<file path="config.mk">
export PLATFORM = asap7
export DESIGN_NAME = param_register_file_flat
export DESIGN_NICKNAME = d
export VERILOG_FILES = /design/src/rtl/param_register_file_if.sv /design/src/rtl/param_register_file.sv /design/src/flat_wrapper.sv
export SDC_FILE = /design/constraint.sdc
export NUM_CORES = 1
export LEC_CHECK = 0
export ABC_AREA = 1
export BUFFER_PORTS_ARGS = -buffer_cell BUFx2_ASAP7_75t_R
export CORE_MARGIN = 2.5
export CORE_UTILIZATION = 60
export CORNER = WC
export DETAILED_ROUTE_END_ITERATION = 12
export GPL_TIMING_DRIVEN = 1
export PLACE_DENSITY = 0.81
export SYNTH_ARGS = -nofsm -noshare
export SYNTH_HDL_FRONTEND = slang
export SYNTH_SLANG_ARGS = --single-unit
</file>
<file path="constraint.sdc">
# times in ps, capacitances in fF
create_clock -name clock -period 486 [get_ports clock]
set_input_delay 48.6 -clock clock [delete_from_list [all_inputs] [get_ports clock]]
set_output_delay 48.6 -clock clock [all_outputs]
set_load 2 [all_outputs]
</file>
<file path="src/rtl/param_register_file_if.sv">
// Bus interface for param_register_file: read/write ports plus the bulk-clear handshake.
// The controller drives through master; the register file sits on slave.
interface param_register_file_if #(
    parameter int DATA_WIDTH = 8,
    parameter int ADDR_WIDTH = 3
);
    logic [ADDR_WIDTH-1:0] read_register1;
    logic [ADDR_WIDTH-1:0] read_register2;
    logic                  write_enable;
    logic [ADDR_WIDTH-1:0] write_register;
    logic [DATA_WIDTH-1:0] write_data;
    logic                  clear_req;
    logic [DATA_WIDTH-1:0] read_data1;
    logic [DATA_WIDTH-1:0] read_data2;
    logic                  write_ack;
    logic                  busy;
    logic                  clear_done;

    modport master (
        output read_register1, read_register2, write_enable, write_register,
               write_data, clear_req,
        input  read_data1, read_data2, write_ack, busy, clear_done
    );

    modport slave (
        input  read_register1, read_register2, write_enable, write_register,
               write_data, clear_req,
        output read_data1, read_data2, write_ack, busy, clear_done
    );
endinterface

</file>
<file path="src/rtl/param_register_file.sv">
// 2-read/1-write register file with write-to-read bypass and a sequential bulk-clear engine.
// Define REG_FILE_ZERO_REG_EN to hardwire entry 0 to zero.
module param_register_file #(
    parameter int                    DATA_WIDTH  = 8,
    parameter int                    ADDR_WIDTH  = 3,
    parameter logic [DATA_WIDTH-1:0] RESET_VALUE = '0
) (
    input logic                  clock,
    input logic                  reset,
    param_register_file_if.slave bus
);
    localparam int                    DEPTH     = 1 << ADDR_WIDTH;
    localparam logic [ADDR_WIDTH-1:0] LAST_ADDR = ADDR_WIDTH'(DEPTH - 1);

`ifdef REG_FILE_ZERO_REG_EN
    localparam bit ZERO_REG = 1'b1;
`else
    localparam bit ZERO_REG = 1'b0;
`endif

    typedef enum logic {
        IDLE,
        CLEAR
    } state_t;

    state_t                state;
    state_t                state_next;
    logic [ADDR_WIDTH-1:0] counter;
    logic [ADDR_WIDTH-1:0] counter_next;
    logic                  clear_done_q;
    logic                  clear_done_next;
    logic [DATA_WIDTH-1:0] entries [DEPTH];
    logic                  write_accept;
    logic                  write_commit;
    logic                  bypass1;
    logic                  bypass2;
    logic [DATA_WIDTH-1:0] clear_value;

    function automatic logic [DATA_WIDTH-1:0] entry_reset(input int idx);
        return (ZERO_REG && idx == 0) ? '0 : RESET_VALUE;
    endfunction

    // A write is acknowledged whenever the engine is idle; the zero register swallows it silently.
    assign write_accept = bus.write_enable && (state == IDLE);
    assign write_commit = write_accept && !(ZERO_REG && bus.write_register == '0);
    assign bypass1      = write_commit && (bus.write_register == bus.read_register1);
    assign bypass2      = write_commit && (bus.write_register == bus.read_register2);
    assign clear_value  = (ZERO_REG && counter == '0) ? '0 : RESET_VALUE;

    assign bus.read_data1 = bypass1 ? bus.write_data :
                            (ZERO_REG && bus.read_register1 == '0) ? '0 :
                            entries[bus.read_register1];
    assign bus.read_data2 = bypass2 ? bus.write_data :
                            (ZERO_REG && bus.read_register2 == '0) ? '0 :
                            entries[bus.read_register2];
    assign bus.write_ack  = write_accept;
    assign bus.busy       = (state == CLEAR);
    assign bus.clear_done = clear_done_q;

    always_ff @(posedge clock or negedge reset) begin
        if (!reset) begin
            for (int i = 0; i < DEPTH; i++) begin
                entries[i] <= entry_reset(i);
            end
        end else if (state == CLEAR) begin
            entries[counter] <= clear_value;
        end else if (write_commit) begin
            entries[bus.write_register] <= bus.write_data;
        end
    end

    always_ff @(posedge clock or negedge reset) begin
        if (!reset) begin
            state        <= IDLE;
            counter      <= '0;
            clear_done_q <= 1'b0;
        end else begin
            state        <= state_next;
            counter      <= counter_next;
            clear_done_q <= clear_done_next;
        end
    end

    // Clearing walks one entry per cycle; the counter wrap and the return to IDLE coincide.
    always_comb begin
        state_next      = state;
        counter_next    = counter;
        clear_done_next = 1'b0;
        case (state)
            IDLE: begin
                if (bus.clear_req) begin
                    state_next   = CLEAR;
                    counter_next = '0;
                end
            end
            CLEAR: begin
                counter_next = counter + ADDR_WIDTH'(1);
                if (counter == LAST_ADDR) begin
                    state_next      = IDLE;
                    clear_done_next = 1'b1;
                end
            end
            default: state_next = IDLE;
        endcase
    end
endmodule
</file>
<file path="src/flat_wrapper.sv">
// flat-port wrapper written by rule: the top's interface ports become plain ports
module param_register_file_flat 
#(
    parameter int                    DATA_WIDTH  = 8,
    parameter int                    ADDR_WIDTH  = 3,
    parameter logic [DATA_WIDTH-1:0] RESET_VALUE = '0
)
  (clock, reset, bus_read_register1, bus_read_register2, bus_write_enable, bus_write_register, bus_write_data, bus_clear_req, bus_read_data1, bus_read_data2, bus_write_ack, bus_busy, bus_clear_done);
  param_register_file_if #(.DATA_WIDTH(DATA_WIDTH), .ADDR_WIDTH(ADDR_WIDTH)) bus_i ();
  input logic clock;
  input logic reset;
  input wire logic [$bits(bus_i.read_register1)-1:0] bus_read_register1;
  input wire logic [$bits(bus_i.read_register2)-1:0] bus_read_register2;
  input wire logic [$bits(bus_i.write_enable)-1:0] bus_write_enable;
  input wire logic [$bits(bus_i.write_register)-1:0] bus_write_register;
  input wire logic [$bits(bus_i.write_data)-1:0] bus_write_data;
  input wire logic [$bits(bus_i.clear_req)-1:0] bus_clear_req;
  output wire logic [$bits(bus_i.read_data1)-1:0] bus_read_data1;
  output wire logic [$bits(bus_i.read_data2)-1:0] bus_read_data2;
  output wire logic [$bits(bus_i.write_ack)-1:0] bus_write_ack;
  output wire logic [$bits(bus_i.busy)-1:0] bus_busy;
  output wire logic [$bits(bus_i.clear_done)-1:0] bus_clear_done;
  assign bus_i.read_register1 = bus_read_register1;
  assign bus_i.read_register2 = bus_read_register2;
  assign bus_i.write_enable = bus_write_enable;
  assign bus_i.write_register = bus_write_register;
  assign bus_i.write_data = bus_write_data;
  assign bus_i.clear_req = bus_clear_req;
  assign bus_read_data1 = bus_i.read_data1;
  assign bus_read_data2 = bus_i.read_data2;
  assign bus_write_ack = bus_i.write_ack;
  assign bus_busy = bus_i.busy;
  assign bus_clear_done = bus_i.clear_done;
  param_register_file #(.DATA_WIDTH(DATA_WIDTH), .ADDR_WIDTH(ADDR_WIDTH), .RESET_VALUE(RESET_VALUE)) u_core (.clock(clock), .reset(reset), .bus(bus_i));
endmodule
</file>
# --- After elaboration in Yosys (flattened, before gate mapping) ---
# Cells that the tools add are included.
op_classes:
  add_sub_neg: 1
  n_lt_le_gt_ge: 6
  n_bitwise: 7
  div: 0
  muxes: 22
  n_mul: 0
  eq_ne: 4
  n_reduce_logical: 6
  shifts: 0
op_table:
  columns: ["cell", "count"]
  rows:
  - ["$mux W64", 2]
  - ["$and A64 B64 Y64", 1]
  - ["$bwmux W64", 1]
  - ["$mux W8", 8]
  - ["$not A64 Y64", 1]
  - ["$bmux W8 S3", 2]
  - ["$demux W8 S3", 2]
  - ["$ge A4 B4 Y1 const B", 4]
  - ["$not A3 Y4", 4]
  - ["$lt A4 B1 Y1 const B", 2]
  - ["$eq A3 B3 Y1", 2]
  - ["$pmux W3 S2", 1]
  - ["$logic_and A1 B1 Y1", 5]
  - ["$mux W1", 4]
  - ["$add A3 B1 Y3 const B", 1]
  - ["$eq A3 B3 Y1 const B", 1]
  - ["$mux W3", 1]
  - ["$ne A2 B2 Y1 const B", 1]
  - ["$pmux W1 S2", 1]
  - ["$reduce_bool A2 Y1", 1]
  - ["$not A1 Y1", 1]
word_totals:
  n_memories: 0
  mem_bits_ro: 0
  latchBits: 0
  mem_bits_rw: 0
  output_inout_bits: 19
  ff_bits: 69

# --- Longest topological paths before layout ---
# Gate-level depths: netlist (run 1).
logic_depth:
  depth_word: 8
  ltp_mapped: 8
  ltp_nobuf: 6

# --- Worst setup path after synthesis (run 1) ---
# OpenSTA, ideal clock, no wires.
synth_timing:
  path_type: "register -> output"
  start: "register u_core.state, in the netlist u_core.bus.busy"
  end: "output port bus_read_data1[0]"
  path_slack_ps: 104.8
  stages_incl_launch_ff: 8
  n_path_buf: 1
  t_arrival_ps: 332.6
  cell_sequence: "DFFASRHQNx1 BUFx6f NAND2x2 NOR2x1 NAND2x2 INVx4 NAND2x1 OAI21x1"
synth_via:
  elab_chain_cells: 4
synth_lines:
  columns: ["element", "line", "source"]
  rows:
  - ["from (decl)", "param_register_file.sv:26", "state_t state;"]
  - ["from (signal assigned)", "param_register_file.sv:78", "state <= state_next;"]
  - ["$not A1 Y1", "param_register_file.sv:44", "assign write_accept = bus.write_enable && (state == IDLE);"]
  - ["$logic_and A1 B1 Y1", "param_register_file.sv:44", null]
  - ["$logic_and A1 B1 Y1", "param_register_file.sv:46", "assign bypass1 = write_commit && (bus.write_register == bus.read_register1);"]
  - ["$mux W8", "param_register_file.sv:50", "assign bus.read_data1 = bypass1 ? bus.write_data :"]
  - ["to (decl)", "flat_wrapper.sv:18", "output wire logic [$bits(bus_i.read_data1)-1:0] bus_read_data1;"]
# No other way between the ends.

# --- Worst setup path after layout (run 1) ---
layout_timing:
  start: "register u_core.state, in the netlist u_core.bus.busy"
  end: "output port bus_read_data2[2]"
layout_via:
  elab_chain_cells: 4
layout_lines:
  columns: ["element", "line", "source"]
  rows:
  - ["$not A1 Y1", "param_register_file.sv:44", null]
  - ["$logic_and A1 B1 Y1", "param_register_file.sv:44", null]
  - ["$logic_and A1 B1 Y1", "param_register_file.sv:47", "assign bypass2 = write_commit && (bus.write_register == bus.read_register2);"]
  - ["$mux W8", "param_register_file.sv:53", "assign bus.read_data2 = bypass2 ? bus.write_data :"]
  - ["to (decl)", "flat_wrapper.sv:19", "output wire logic [$bits(bus_i.read_data2)-1:0] bus_read_data2;"]
# No other way between the ends.

==> impl_metrics.json, run 1 <==
{
  "dieArea_um2": 264,
  "worstSetupPathType": "flop to output port",
  "initial_core_util_pct": 62.8,
  "cellInternalPower_uw": 323,
  "switchingPower_uw": 257,
  "num_io_pins": 40,
  "critPathLaunchType": "flop",
  "synth_seq_cells": 69,
  "grt_pass1_vias": 5139,
  "clkPwrFrac_pct": 16.4,
  "crit_start": "u_core.bus.busy$_DFF_PN0_",
  "synthCells": 589,
  "grt_max_degree": 49,
  "layoutNonFillerInstCount": 768,
  "status": "finished clean",
  "grt_pass1_wl_um": 2830,
  "dr.pass1.iters": 3,
  "crit_family": "simple AND/OR/NAND/NOR gates",
  "fin_hold_ws_ps": 4.34,
  "p_per_area_nw_per_um2": 6880,
  "yosys.area.top_type": "DFFASRHQNx1",
  "cts_buffer_depth": 2,
  "core_um2": 121,
  "cts-root-buf": "BUFx4",
  "post-route-period-util_pct": 98.6,
  "avgSynthCellArea_um2": 0.129,
  "min_path_type": "primary input to flop",
  "power_uw": 581,
  "cp_slowest_cell": "DFFASRHQNx1",
  "syn_to_final_growth_pct": 11.3,
  "setup_viol": 0,
  "comb_power_share_pct": 43.8,
  "leakage_uw": 0.846,
  "yosysSeqAreaShare_pct": 34.5,
  "crit_fanout": 8,
  "max_freq_mhz": 2090,
  "ys_types": 22,
  "min_period_ps": 479,
  "hold_start": "bus_clear_req",
  "utilization_pct": 69.8,
  "io_buffers": 39,
  "layout-drive-gt1-share_pct": 15.0,
  "cts_made_buffers": 9,
  "tightest_slew_ps": 225,
  "crit_arrival_ps": 430,
  "drcViolationCount": 0,
  "drt-total-wl_um": 1840,
  "rows": 40,
  "cpPeakStageDelay_ps": 108,
  "nFillCells": 658,
  "die_h_um": 16.2,
  "maxSlewHeadroom_pct": 29.8,
  "dp_cells": 746,
  "synthArstFlopShare_pct": 100,
  "die_x_um": 16.2,
  "synth.area.top_cells": "DFFASRHQNx1, OAI21x1, NAND2x1, AOI21x1, NOR2x1",
  "most-common-layout-cells": "OAI21x1, NAND2x1, AOI21x1",
  "drt-vias-per-instance": 7.43,
  "switching_share_pct": 44.2,
  "layout_commonest_cell": "OAI21x1",
  "crit_path_frequent_cell": "NAND2x2",
  "finClkSkew_ps": 5.30,
  "path_clk_slew_ps": 30,
  "ant_nets": 0,
  "fin_nets": 706,
  "netlist.area_leader.share_pct": 34.5,
  "drt-wirelength-per-cell_um": 2.39,
  "hold_violations": 0,
  "clk_latency_ps": 92,
  "vias": 5706,
  "cts_tree": "done",
  "diodes": 0,
  "ys_warn_count": 1,
  "gr-usage-all-layers_pct": 8.46,
  "rsz0062_at_grt": "yes",
  "rr_startpoint": "u_core.bus.busy$_DFF_PN0_",
  "h-tree-depth": 3,
  "required_ps": 437,
  "cts.sinks": 69,
  "end_kind": "output port",
  "drtIter0Drc": 179,
  "ir_drop_uv": 3410,
  "drv_slew": 0,
  "path_cells": "NAND2x2, NOR2x2, NAND2x2, INVx4, NAND2x1, OAI21x1, BUFx2",
  "ys.flop_type": "DFFASRHQNx1",
  "cap_violations": 0,
  "worst-path-buf-inv": 2,
  "overflow": 0,
  "pwr-share-seq_pct": 39.7,
  "hpwl_um": 1420,
  "place_congestion": 0.600,
  "syn_area_um2": 75.8
}
[power groups by stage]
stage                     Combinational [uW]  Clock [uW]  Sequential [uW]
after floorplan                          219           0              223
after global placement                   244           0              232
after detailed placement                 250           0              233
after CTS                                251        95.3              230
after global routing                     266         100              234
final                                    254        95.5              231
[sequential cells by signal, indices dropped and copies added, names as in the netlist]
name	count
u_core.entries	64
u_core.bus.busy	1
u_core.counter	3
u_core.bus.clear_done	1
[kinds of logic after synthesis]
| logic type | count (synthesis) | share of synthesized area [%] |
|---|---|---|
| flip-flops | 69 | 34.5 |
| AO/OA/AOI/OAI | 233 | 34.1 |
| buffers and inverters | 89 | 7.50 |
| XOR/XNOR | 6 | 1.27 |
| other | 1 | 0.0577 |
| AND/OR/NAND/NOR | 191 | 22.5 |
[through the flow]
step           setup WS, ps  TNS (ps)  cell area, um2
2_1_floorplan           105         0            78.7
3_3_place_gp           58.4         0            81.7
3_5_place_dp           47.6         0            81.7
4_1_cts                2.19         0            84.1
5_1_grt               -11.4     -85.1            84.3
6_report               6.93         0            84.3
[worst register-to-register path: stages (launching register included)]
cell and delay (ps):
DFFASRHQNx1 108, NAND2x2 42, BUFx2 57, BUFx10 56, NOR2x1 32, AO22x1 89, OAI21x1 36
[final timing paths]
check | slack, ps | cells after the start | end
min reg2reg | 82 | 1 | u_core.entries[26]$_DFFE_PN0P_
max | 7 | 7 | bus_read_data2[2]
max in group asynchronous | 317 | 4 | u_core.bus.busy$_DFF_PN0_
min in group asynchronous | 22 | 3 | u_core.entries[53]$_DFFE_PN0P_
min | 4 | 3 | u_core.bus.busy$_DFF_PN0_
max reg2reg | 33 | 6 | u_core.entries[63]$_DFFE_PN0P_
[cell usage after synthesis (2+ instances only)]
library cell	instances
OAI21x1	109
XOR2x2	6
AO22x1	3
INVx1	42
INVx4	2
OA21x2	5
NAND2x2	3
OR3x1	33
DFFASRHQNx1	69
INVx2	2
NOR2x1	47
AO21x1	44
AND2x4	2
BUFx3	4
BUFx6f	5
AOI21x1	72
NAND2x1	97
BUFx2	34
AND2x2	7
[area by class of cell]
type / instances / area [um2] / share of cell area (%)
Clock buffer: 14 / 1.75 / 2.08
Timing Repair Buffer: 60 / 4.99 / 5.91
Multi-Input combinational cell: 430 / 43.9 / 52.1
Sequential cell: 69 / 26.2 / 31.0
Tie cell: 69 / 3.02 / 3.58
Tap cell: 80 / 2.33 / 2.77
Inverter: 46 / 2.13 / 2.52
[routing by layer]
layer / GRT usage (%) / wire length [um] / up-vias
M7: 0 / 0 / -
M6: 0 / 0 / 0
M5: 2.23 / 35 / 0
M4: 2.62 / 263 / 23
M3: 17.1 / 928 / 465
M2: 19.0 / 610 / 3147
M1: - / - / 2071
[what timing repair did]
action                                 in CTS  in global routing
endpoints found under the hold margin      41                  1
hold buffers                                1                  1
setup endpoints to repair                  16                  9
gates resized for setup                     0                  5
pin swaps                                   3                  2
setup buffers                               6                  0
No activity file was read; power rests on OpenSTA's default activity.
==> inputs of run 2 (changes only) <==
- clock period: 486 -> 540 ps (I/O delays scaled with it)
==> impl_metrics.json, run 2 (same netlist as run 1, synthesis figures left out) <==
{
  "top_regs": "u_core.entries (64), u_core.counter (3)",
  "num_io_pins": 40,
  "end_kind": "output port",
  "leakage_uw": 0.818,
  "dr.pass1.iters": 4,
  "multi_input_area_um2": 43.9,
  "ir_drop_uv": 3690,
  "clkPwrFrac_pct": 16.5,
  "setup_ws_ps": 27.7,
  "min_period_ps": 512,
  "gr-usage-all-layers_pct": 8.31,
  "rsz0062_at_grt": "no",
  "required_ps": 486,
  "design_area_um2": 83.2,
  "hpwl_um": 1410,
  "setup_viol": 0,
  "post-route-period-util_pct": 94.9,
  "drt-total-wl_um": 1800,
  "layout-drive-gt1-share_pct": 14.0,
  "fin_hold_ws_ps": 11.6,
  "cpPeakStageDelay_ps": 112,
  "hold_violations": 0,
  "initial_core_util_pct": 62.8,
  "io_buffers": 39,
  "drcViolationCount": 0,
  "grt_pass1_vias": 5079,
  "rows": 40,
  "place_congestion": 0.649,
  "pwr-share-seq_pct": 40.2,
  "path_clk_slew_ps": 34,
  "die_x_um": 16.2,
  "ant_nets": 0,
  "crit_arrival_ps": 458,
  "cts-root-buf": "BUFx4",
  "crit_fanout": 9,
  "cts.sinks": 69,
  "comb_power_share_pct": 43.4,
  "grt_max_degree": 53,
  "worstSetupPathType": "flop to output port",
  "tns_ps": 0,
  "cts_buffer_depth": 2,
  "cts_tree": "done",
  "most-common-layout-cells": "OAI21x1, NAND2x1, AOI21x1",
  "finClkSkew_ps": 6.24,
  "drt-wirelength-per-cell_um": 2.36,
  "cts_resized": 0,
  "postPlaceCellArea_um2": 81.2,
  "overflow": 0,
  "diodes": 0,
  "switchingPower_uw": 233,
  "largest-register": "u_core.entries",
  "cp_slowest_cell": "DFFASRHQNx1",
  "grt_pass1_wl_um": 2770,
  "tightest_slew_ps": 264,
  "detailedPlace.worstSlack_ps": 90.3,
  "crit_path_frequent_cell": "NAND2x2",
  "die_h_um": 16.2,
  "min_path_type": "primary input to flop",
  "maxSlewHeadroom_pct": 17.5,
  "syn_to_final_growth_pct": 9.79,
  "switching_share_pct": 44.7,
  "clk_latency_ps": 94,
  "vias": 5672,
  "area.sequential_um2": 26.2,
  "dieArea_um2": 264,
  "critPathLaunchType": "flop",
  "largest_reg_flops": 64,
  "nFillCells": 668,
  "power_uw": 520,
  "p_per_area_nw_per_um2": 6250,
  "drv_slew": 0,
  "cellInternalPower_uw": 287,
  "cap_violations": 0,
  "cts_made_buffers": 9,
  "path_cells": "NAND2x2, NOR2x1, NAND2x2, INVx4, NAND2x1, OAI21x1, BUFx2",
  "drt-vias-per-instance": 7.45,
  "fin_nets": 697,
  "layout_commonest_cell": "OAI21x1",
  "status": "finished clean",
  "core_um2": 121,
  "max_freq_mhz": 1950,
  "drtIter0Drc": 152,
  "h-tree-depth": 3
}
## run 2: what timing repair did
action	4_1_cts	5_1_grt
endpoints found under the hold margin	0	8
setup buffers	1	0
hold buffers	0	2
setup endpoints to repair	16	0
## run 2: per-layer routing
layer	global-route usage [%]	share of wire [%]	wire, um
M2	19.0	34	602
M3	16.3	50	894
M4	3.04	15	265
M5	2.00	1.8	32
M6	0	0	0
M7	0	0	0
## run 2: path summary, 6_finish.rpt
check	from	end	slack (ps)	cells past startpoint
max	u_core.bus.busy$_DFF_PN0_	bus_read_data1[5]	28	7
min	bus_write_data[1]	u_core.entries[49]$_DFFE_PN0P_	12	3
max reg2reg	u_core.bus.busy$_DFF_PN0_	u_core.entries[14]$_DFFE_PN0P_	72	5
min reg2reg	u_core.entries[29]$_DFFE_PN0P_	u_core.entries[29]$_DFFE_PN0P_	81	1
max in group asynchronous	reset	u_core.entries[10]$_DFFE_PN0P_	347	3
min in group asynchronous	reset	u_core.entries[54]$_DFFE_PN0P_	18	2
## run 2: metrics by stage
step / utilization, % / std cells
floorplan: - / 657
global placement: 67.2 / 742
detailed placement: 67.2 / 742
CTS: 68.8 / 759
global route: 68.9 / 761
finish: 68.9 / 761
## run 2: worst max-delay path, delay by kind of cell, from the launching register on
| kind | cells | cell delay [ps] |
|---|---|---|
| and+or+nand+nor | 4 | 151 |
| DFF | 1 | 112 |
| AOI/OAI and AO/OA | 1 | 23 |
| buffers and inverters | 2 | 76 |
## run 2: layout make-up
type,count,area share (%)
sequential,69,31.4
timing repair buffer,51,4.64
multi-input combinational,430,52.8
tap,80,2.80
inverter,46,2.56
tie,69,3.63
clock buffer,14,1.98
clock inverter,2,0.193
## run 2: power by group through the flow
stage	Sequential (uW)	Combinational [uW]	Clock, uW
after global placement	209	219	0
after floorplan	201	197	0
final	209	226	85.6
after CTS	208	224	86.0
after global routing	211	236	90.5
after detailed placement	211	223	0
==> inputs of run 3 (changes only) <==
- CORE_ASPECT_RATIO: default -> 0.6
==> impl_metrics.json, run 3 (same netlist as run 1, synthesis figures left out) <==
{
  "cts_made_buffers": 9,
  "drcViolationCount": 0,
  "post-route-period-util_pct": 93.2,
  "layoutNonFillerInstCount": 752,
  "cts_resized": 0,
  "top_regs": "u_core.entries (64), u_core.counter (3)",
  "dieArea_um2": 267,
  "most-common-layout-cells": "OAI21x1, NAND2x1, AOI21x1",
  "syn_to_final_growth_pct": 10.0,
  "crit_path_frequent_cell": "NAND2x2",
  "core_um2": 121,
  "io_buffers": 39,
  "tns_ps": 0,
  "drt-total-wl_um": 1930,
  "required_ps": 486,
  "setup_ws_ps": 36.9,
  "cp_slowest_cell": "DFFASRHQNx1",
  "cpPeakStageDelay_ps": 113,
  "grt_max_degree": 52,
  "initial_core_util_pct": 62.8,
  "end_kind": "output port",
  "route.m3.wl_um": 846,
  "hold_depth": 3,
  "worstSetupPathType": "flop to output port",
  "ir_drop_uv": 1810,
  "detailedPlace.worstSlack_ps": 74.2,
  "fin_nets": 706,
  "drt-wirelength-per-cell_um": 2.56,
  "max_freq_mhz": 1990,
  "cap_violations": 0,
  "layout-drive-gt1-share_pct": 15.1,
  "crit_arrival_ps": 449,
  "path_clk_slew_ps": 36,
  "crit_fanout": 5,
  "overflow": 0,
  "rows": 31,
  "cts.sinks": 69,
  "num_io_pins": 40,
  "reg2reg_depth": 6,
  "h-tree-depth": 3,
  "path_cells": "NAND2x2, NOR2x1, NAND2x2, BUFx3, NAND2x1, OAI21x1, BUFx2",
  "dr.pass1.iters": 4,
  "finClkSkew_ps": 6.20,
  "min_path_type": "primary input to flop",
  "hold_violations": 0,
  "drt-m2-wl_um": 663,
  "dp_cells": 725,
  "hpwl_um": 1480,
  "reg2reg_slack_ps": 86,
  "diodes": 0,
  "routed.top_layer": "M5",
  "clk_latency_ps": 95,
  "layout_commonest_cell": "OAI21x1",
  "grt_pass1_wl_um": 2940,
  "critPathLaunchType": "flop",
  "status": "finished clean",
  "maxSlewHeadroom_pct": 17.1,
  "cts_tree": "done",
  "min_period_ps": 503,
  "drv_slew": 0,
  "place_congestion": 0.610,
  "largest_reg_flops": 64,
  "setup_viol": 0,
  "die_x_um": 19.5,
  "dr_wl_m4_um": 346,
  "tightest_slew_ps": 265,
  "p_per_area_nw_per_um2": 6320,
  "die_h_um": 13.7,
  "grt_pass1_vias": 5118,
  "rsz0062_at_grt": "no",
  "gr-usage-all-layers_pct": 8.59,
  "leakage_uw": 0.834,
  "drt-vias-per-instance": 7.93,
  "drtIter0Drc": 184,
  "vias": 5966,
  "cts-root-buf": "BUFx4",
  "ant_nets": 0,
  "cts_buffer_depth": 2,
  "largest-register": "u_core.entries"
}
## run 3: metal layers
layer	vias to the layer above	GRT usage [%]
M1	2073	-
M2	3187	21.0
M3	648	15.1
M4	58	3.73
M5	0	2.20
M6	0	0
M7	-	0
## run 3: timing repair
action                                 4_1_cts  5_1_grt
setup buffers                                2        7
hold buffers                                 0        2
pin swaps                                    1        2
setup endpoints to repair                   16       14
endpoints found under the hold margin        0        9
## run 3: worst paths after layout
| kind | endpoint | start |
|---|---|---|
| min reg2reg | u_core.entries[24]$_DFFE_PN0P_ | u_core.entries[24]$_DFFE_PN0P_ |
| max in group asynchronous | u_core.entries[26]$_DFFE_PN0P_ | reset |
| min in group asynchronous | u_core.entries[51]$_DFFE_PN0P_ | reset |
| max | bus_read_data1[5] | u_core.bus.busy$_DFF_PN0_ |
| max reg2reg | u_core.entries[53]$_DFFE_PN0P_ | u_core.bus.busy$_DFF_PN0_ |
| min | u_core.entries[49]$_DFFE_PN0P_ | bus_write_data[1] |
## run 3: metrics by stage
| stage | hold WS, ps | util, % | area [um2] | power, uW |
|---|---|---|---|---|
| finish | 6.89 | 69.1 | 83.4 | 527 |
| global route | 1.96 | 69.1 | 83.4 | 543 |
| CTS | 0.785 | 68.5 | 82.7 | 522 |
| detailed placement | 82.1 | 66.9 | 80.7 | 435 |
| global placement | 81.5 | 66.9 | 80.7 | 430 |
| floorplan | 25.8 | - | 78.7 | 398 |
## run 3: final cells by class
class | count | area (um2)
Sequential cell | 69 | 26.2
Clock buffer | 12 | 1.50
Timing Repair Buffer | 60 | 4.55
Multi-Input combinational cell | 430 | 43.9
Tie cell | 69 | 3.02
Fill cell | 624 | 37.3
Inverter | 46 | 2.13
Tap cell | 62 | 1.81
Clock inverter | 4 | 0.335
## run 3: worst max-delay path: cells and delay by family (launching register included)
kind	cells	cell delay [ps]
and+or+nand+nor	4	137
DFF	1	113
buffers and inverters	2	81
AOI/OAI and AO/OA	1	21
## run 3: report_power, final
group	switching, uW	internal [uW]
clock	45.7	43.2
combinational	141	86.2
sequential	53.1	156
total	240	286
